**config.mk**
```make
export PLATFORM = asap7
export DESIGN_NAME = sched_result_fifo
export DESIGN_NICKNAME = d
export VERILOG_FILES = /design/src/rtl/global_sched_pkg.sv /design/src/rtl/sched_fifo_mem.sv /design/src/rtl/sched_result_fifo.sv
export SDC_FILE = /design/constraint.sdc
export NUM_CORES = 1
export LEC_CHECK = 0
export ABC_AREA = 1
export BUFFER_PORTS_ARGS = -buffer_cell BUFx2_ASAP7_75t_R
export CORE_ASPECT_RATIO = 1.25
export CORE_MARGIN = 0.75
export CORE_UTILIZATION = 45
export CORNER = BC
export CTS_BUF_LIST = BUFx8_ASAP7_75t_R
export DETAILED_ROUTE_END_ITERATION = 10
export SYNTH_ARGS = -nofsm -noshare
export SYNTH_HDL_FRONTEND = slang
export SYNTH_SLANG_ARGS = --single-unit
```
**constraint.sdc**
```tcl
# times in ps, capacitances in fF
create_clock -name clk -period 605 [get_ports clk]
set_input_delay 30.25 -clock clk [delete_from_list [all_inputs] [get_ports clk]]
set_output_delay 30.25 -clock clk [all_outputs]
set_load 1 [all_outputs]
```
**src/rtl/global_sched_pkg.sv**
```systemverilog
// Definitions shared by the global scheduler's selector, its wrapper and the result FIFO.
package global_sched_pkg;

    localparam int WIDTH_DEF = 8;
    localparam int CNTW_DEF  = 16;

    // Address bits plus one wrap bit, so full and empty can be told apart.
    function automatic int ptr_w(input int depth);
        return $clog2(depth) + 1;
    endfunction

endpackage

```
**src/rtl/sched_fifo_mem.sv**
```systemverilog
// Simple dual-port register array: synchronous write port, asynchronous read port.
module sched_fifo_mem #(
    parameter int WIDTH = 8,
    parameter int DEPTH = 16,
    parameter int AW    = 4
) (
    input  logic             clk,
    input  logic             we,
    input  logic [AW-1:0]    waddr,
    input  logic [WIDTH-1:0] wdata,
    input  logic [AW-1:0]    raddr,
    output logic [WIDTH-1:0] rdata
);

    logic [WIDTH-1:0] mem_q [DEPTH];

    // Contents are deliberately not reset; the pointers define what is valid.
    always_ff @(posedge clk) begin
        if (we) begin
            mem_q[waddr] <= wdata;
        end
    end

    assign rdata = mem_q[raddr];

endmodule

```
**src/rtl/sched_result_fifo.sv**
```systemverilog
// Result buffer behind the scheduler's valid-data selector: circular buffer, registered
// show-ahead output stage, overflow detection with sticky flag and saturating drop counter.
module sched_result_fifo
    import global_sched_pkg::*;
#(
    parameter int WIDTH     = WIDTH_DEF,
    parameter int DEPTH     = 16,
    parameter int AF_THRESH = 12,
    parameter int CNTW      = CNTW_DEF
) (
    input  logic                       clk,
    input  logic                       rst,
    input  logic [WIDTH-1:0]           wr_data,
    input  logic                       wr_en,
    output logic [WIDTH-1:0]           rd_data,
    output logic                       rd_valid,
    input  logic                       rd_ready,
    output logic [$clog2(DEPTH+2)-1:0] level,
    output logic                       empty,
    output logic                       full,
    output logic                       almost_full,
    output logic                       overflow,
    output logic [CNTW-1:0]            drop_cnt,
    input  logic                       clr_ovf
);

    localparam int AW = $clog2(DEPTH);
    localparam int PW = ptr_w(DEPTH);
    localparam int LW = $clog2(DEPTH + 2);
    localparam logic [LW-1:0] AF_L = LW'(AF_THRESH);

    logic [PW-1:0]    wr_ptr_q, wr_ptr_d;
    logic [PW-1:0]    rd_ptr_q, rd_ptr_d;
    logic             rd_valid_q, rd_valid_d;
    logic [WIDTH-1:0] rd_data_q, rd_data_d;
    logic             overflow_q, overflow_d;
    logic [CNTW-1:0]  drop_cnt_q, drop_cnt_d;

    logic [PW-1:0]    mem_count;
    logic             mem_full, mem_empty;
    logic             wr_accept, wr_drop, load;
    logic [WIDTH-1:0] mem_rdata;

    assign mem_count = wr_ptr_q - rd_ptr_q;
    assign mem_empty = (wr_ptr_q == rd_ptr_q);
    assign mem_full  = (wr_ptr_q[AW-1:0] == rd_ptr_q[AW-1:0]) &&
                       (wr_ptr_q[PW-1] != rd_ptr_q[PW-1]);

    // The writer has no backpressure: a write while full is lost, even if a pop frees a slot.
    assign wr_accept = wr_en && !mem_full;
    assign wr_drop   = wr_en && mem_full;

    // A word transfers on any edge where rd_valid && rd_ready; rd_data and rd_valid
    // are held unchanged while rd_valid && !rd_ready.
    assign load = !mem_empty && (!rd_valid_q || rd_ready);

    sched_fifo_mem #(
        .WIDTH (WIDTH),
        .DEPTH (DEPTH),
        .AW    (AW)
    ) u_mem (
        .clk   (clk),
        .we    (wr_accept),
        .waddr (wr_ptr_q[AW-1:0]),
        .wdata (wr_data),
        .raddr (rd_ptr_q[AW-1:0]),
        .rdata (mem_rdata)
    );

    always_comb begin
        wr_ptr_d   = wr_ptr_q;
        rd_ptr_d   = rd_ptr_q;
        rd_valid_d = rd_valid_q;
        rd_data_d  = rd_data_q;
        overflow_d = overflow_q;
        drop_cnt_d = drop_cnt_q;

        if (wr_accept) begin
            wr_ptr_d = wr_ptr_q + PW'(1);
        end

        if (load) begin
            rd_data_d  = mem_rdata;
            rd_valid_d = 1'b1;
            rd_ptr_d   = rd_ptr_q + PW'(1);
        end else if (rd_valid_q && rd_ready) begin
            rd_valid_d = 1'b0;
        end

        // A drop in the same cycle as a clear is counted against the cleared value.
        if (clr_ovf) begin
            overflow_d = 1'b0;
            drop_cnt_d = '0;
        end
        if (wr_drop) begin
            overflow_d = 1'b1;
            if (clr_ovf) begin
                drop_cnt_d = CNTW'(1);
            end else if (drop_cnt_q != {CNTW{1'b1}}) begin
                drop_cnt_d = drop_cnt_q + CNTW'(1);
            end
        end
    end

    always_ff @(posedge clk or posedge rst) begin
        if (rst) begin
            wr_ptr_q   <= '0;
            rd_ptr_q   <= '0;
            rd_valid_q <= 1'b0;
            rd_data_q  <= '0;
            overflow_q <= 1'b0;
            drop_cnt_q <= '0;
        end else begin
            wr_ptr_q   <= wr_ptr_d;
            rd_ptr_q   <= rd_ptr_d;
            rd_valid_q <= rd_valid_d;
            rd_data_q  <= rd_data_d;
            overflow_q <= overflow_d;
            drop_cnt_q <= drop_cnt_d;
        end
    end

    assign rd_data     = rd_data_q;
    assign rd_valid    = rd_valid_q;
    assign level       = LW'(mem_count) + LW'(rd_valid_q);
    assign empty       = (level == '0);
    assign full        = mem_full;
    assign almost_full = (level >= AF_L);
    assign overflow    = overflow_q;
    assign drop_cnt    = drop_cnt_q;

endmodule
```
==> impl_metrics.csv <==
group,metric,value,unit
outcome,outcome,"completed",
yosys,netlist_instances,1248,
timing,worst_pin_slew,251,ps
setup_path,crit_path_top_delay_cell,"DFFASRHQNx1",
drt,vias,10200,
power,p_sw,0.00130,W
finish,seqCellArea,51.0,µm²
setup_path,cp-start-kind,"flop",
setup_path,crit_path_max_fanout,18,
timing,drv_slew,0,
clock_network,numCtsBuffers,17,
run,maxCapViolCount,0,
place,globalplace.congestion,0.540,
yosys,ys_seq_area_frac,0.324,
yosys,netlist.top_cell.by_area,"DFFHQNx1",
setup_path,end_kind,"output port",
global_routing,grt_overflow,0,
setup_path,crit_arrival,357,ps
timing,holdWs,7.35,ps
yosys,yosys-top-cells-area,"DFFHQNx1, OAI21x1, NAND3x1, NAND2x1, DFFASRHQNx1",
finish,layout-drive-gt1-share,0.136,
setup_path,critical-path-max-stage-delay,106,ps
finish,multi_input_area,90.2,µm²
power,power.total,0.00275,W
finish,antennaDiodeCount,0,
clock_network,clock_latency,52,ps
power,seq_power_share,0.304,
clock_network,clock_path_buffers,2,
drt,post_drt_wl_per_cell,2.38,µm
setup_path,crit_type,"reg2out",
power,vdd_drop_max,15.0,mV
timing,finalCriticalPeriod,388,ps
floorplanning,die_width,18.2,µm
clock_network,cts_tree,"built",
floorplanning,core_area,347,µm²
hold_path,hp-class,"in2reg",
global_routing,grt_first_pass_wirelength,5180,µm
power,clkPwrFrac,0.118,
floorplanning,fp-row-count,77,
drt,vias_per_cell,7.10,
power,cell_internal_pwr,0.00145,W
drt,dr.pass1.iters,4,
power,p_leak,89.3,nW
power,power_density,16700,nW/µm²
drt,route.detailed.drc,0,
yosys,synthesis.area,158,µm²
timing,setup_viol_count_final,0,
global_routing,grt_pass1_vias,9319,
setup_path,worstPathRequired,575,ps
drt,wirelength,3400,µm
timing,rsz0062_at_grt,"no",
floorplanning,pin_count,47,
power,sw_frac_of_total,0.472,
timing,fin_tns_setup,0,ps
yosys,yosysWarningCount,1,
yosys,synth_top_area_frac,0.237,
power,pwr-share-comb,0.579,
place,post-dp-hpwl,2100,µm
finish,areaGrowthSynthToFinish,4.66,%
setup_path,crit_chain,"INVx1 -> FAx1 -> INVx1 -> NOR2x1 -> NAND2x1 -> NAND2x1 -> XOR2x2 -> OAI21x1 -> BUFx2",
yosys,ys_ff_latch,164,
floorplanning,die_h,22.4,µm
setup_path,r2r_setup_slack,241,ps
timing,timing.final.crit_share,0.641,
drt,ant_nets,0,
clock_network,root_buffer,"BUFx8",
floorplanning,die-area,409,µm²
finish,fill_cells,1856,
clock_network,cts_resized,0,
timing,max_slew_margin,0.215,
clock_network,clock_sinks,164,
global_routing,grt_usage,0.103,
yosys,ys_types,28,
clock_network,path_clk_slew,16,ps
yosys,syn_avg_cell_area,0.126,µm²
clock_network,h-tree-depth,4,
floorplanning,initial_utilization,0.454,
timing,skew,5.46,ps
timing,clock.fmax,2580,MHz
finish,finalCoreUtilization,0.475,
place,portBuffers,46,
global_routing,grt_max_degree,62,
finish,finalNetCount,1278,
drt,drt_iter0_drc,95,
timing,finalHoldViolCount,0,
## path summary, 6_finish.rpt
check                                               to  cells past startpoint                     from
setup / recovery                           almost_full                      9  rd_ptr_q[2]$_DFFE_PP0P_
hold / removal                  drop_cnt[12]$_DFF_PP0_                      2                  clr_ovf
setup reg to reg           u_mem.mem_q[2][4]$_DFFE_PP_                      7  rd_ptr_q[2]$_DFFE_PP0P_
hold reg to reg                 drop_cnt[15]$_DFF_PP0_                      1   drop_cnt[15]$_DFF_PP0_
max in group asynchronous       rd_data[6]$_DFFE_PP0P_                      2                      rst
min in group asynchronous         overflow$_DFFE_PP0P_                      2                      rst
## routing by layer
| metal | GRT usage | routed length, µm | up-vias |
|---|---|---|---|
| M1 | - | - | 3936 |
| M2 | 0.240 | 1350 | 5834 |
| M3 | 0.222 | 1800 | 354 |
| M4 | 0.0178 | 199 | 36 |
| M5 | 0.0194 | 45 | 0 |
| M6 | 0 | 0 | 0 |
| M7 | 0 | 0 | - |
## cell usage in the layout (no fill, tap or decap), types with 18 or more instances in the layout
| cell type | Yosys | routed |
|---|---|---|
| TIEHIx1 | 1 | 36 |
| AND2x2 | 19 | 19 |
| NAND2x1 | 197 | 197 |
| AOI21x1 | 51 | 51 |
| OAI21x1 | 185 | 185 |
| BUFx8 | 0 | 18 |
| NOR2x1 | 74 | 74 |
| DFFASRHQNx1 | 36 | 36 |
| INVx1 | 181 | 182 |
| AO21x1 | 74 | 74 |
| NAND3x1 | 118 | 118 |
| BUFx2 | 69 | 47 |
| DFFHQNx1 | 128 | 128 |
| OA21x2 | 18 | 18 |
| XOR2x2 | 28 | 28 |
## cell usage after synthesis
cell,number
AO21x1,74
AND3x1,6
AOI21x1,51
NOR3x1,2
BUFx3,18
DFFHQNx1,128
XNOR2x1,1
NAND2x2,6
BUFx6f,11
OR2x2,1
NOR2x2,5
INVx1,181
OA21x2,18
BUFx2,69
FAx1,2
NAND3x1,118
AND4x1,1
XOR2x2,28
NOR2x1,74
AOI211x1,9
BUFx4f,1
INVx2,1
OAI21x1,185
NAND2x1,197
TIEHIx1,1
AND2x2,19
XNOR2x2,5
DFFASRHQNx1,36
## area by class of cell
class	count	area share
Clock buffer	18	0.0191
Clock inverter	14	0.0102
Inverter	182	0.0485
Multi-Input combinational cell	802	0.547
Sequential cell	164	0.309
Tap cell	154	0.0272
Tie cell	36	0.00955
Timing Repair Buffer	60	0.0291
## stage by stage
stage | std cells | area, µm² | setup WS (ps)
finish | 1430 | 165 | 217
global route | 1430 | 165 | 200
CTS | 1430 | 165 | 214
detailed placement | 1397 | 160 | 240
global placement | 1396 | 160 | 198
floorplan | 1283 | 159 | 300
## registers in the layout, indices dropped and copies added (netlist names)
register	flops
drop_cnt	16
rd_ptr_q	5
overflow	1
wr_ptr_q	5
rd_valid	1
u_mem.mem_q	128
rd_data	8
## worst max-delay path, delay by kind of cell, from the launching register on
family | cells | cell delay [ps]
AOI/OAI and AO/OA | 1 | 8
xor gates and xnor gates | 1 | 27
adders and majority gates | 1 | 49
buffers and inverters | 3 | 71
DFF | 1 | 106
and+or+nand+nor | 3 | 42
## cell families after synthesis
logic type,after synthesis,synth area share
XOR/XNOR,34,0.0347
AO/OA/AOI/OAI,337,0.237
buffers and inverters,281,0.103
adder cells (fa/ha/maj),2,0.00259
other,1,0.000278
AND/OR/NAND/NOR,429,0.298
flip-flops,164,0.324
## repair_timing
| action | in CTS | in global routing |
|---|---|---|
| hold endpoints to repair | 1 | 0 |
| setup buffers | 0 | 0 |
| hold buffers | 1 | 0 |
## power by group through the flow
stage          sequential, W  clock [W]  combinational [W]
2_1_floorplan       0.000811          0            0.00146
5_1_grt             0.000846   0.000338            0.00167
3_5_place_dp        0.000851          0            0.00160
4_1_cts             0.000837   0.000327            0.00160
6_report            0.000836   0.000324            0.00159
3_3_place_gp        0.000851          0            0.00158
(Power assumes the default switching activity.)
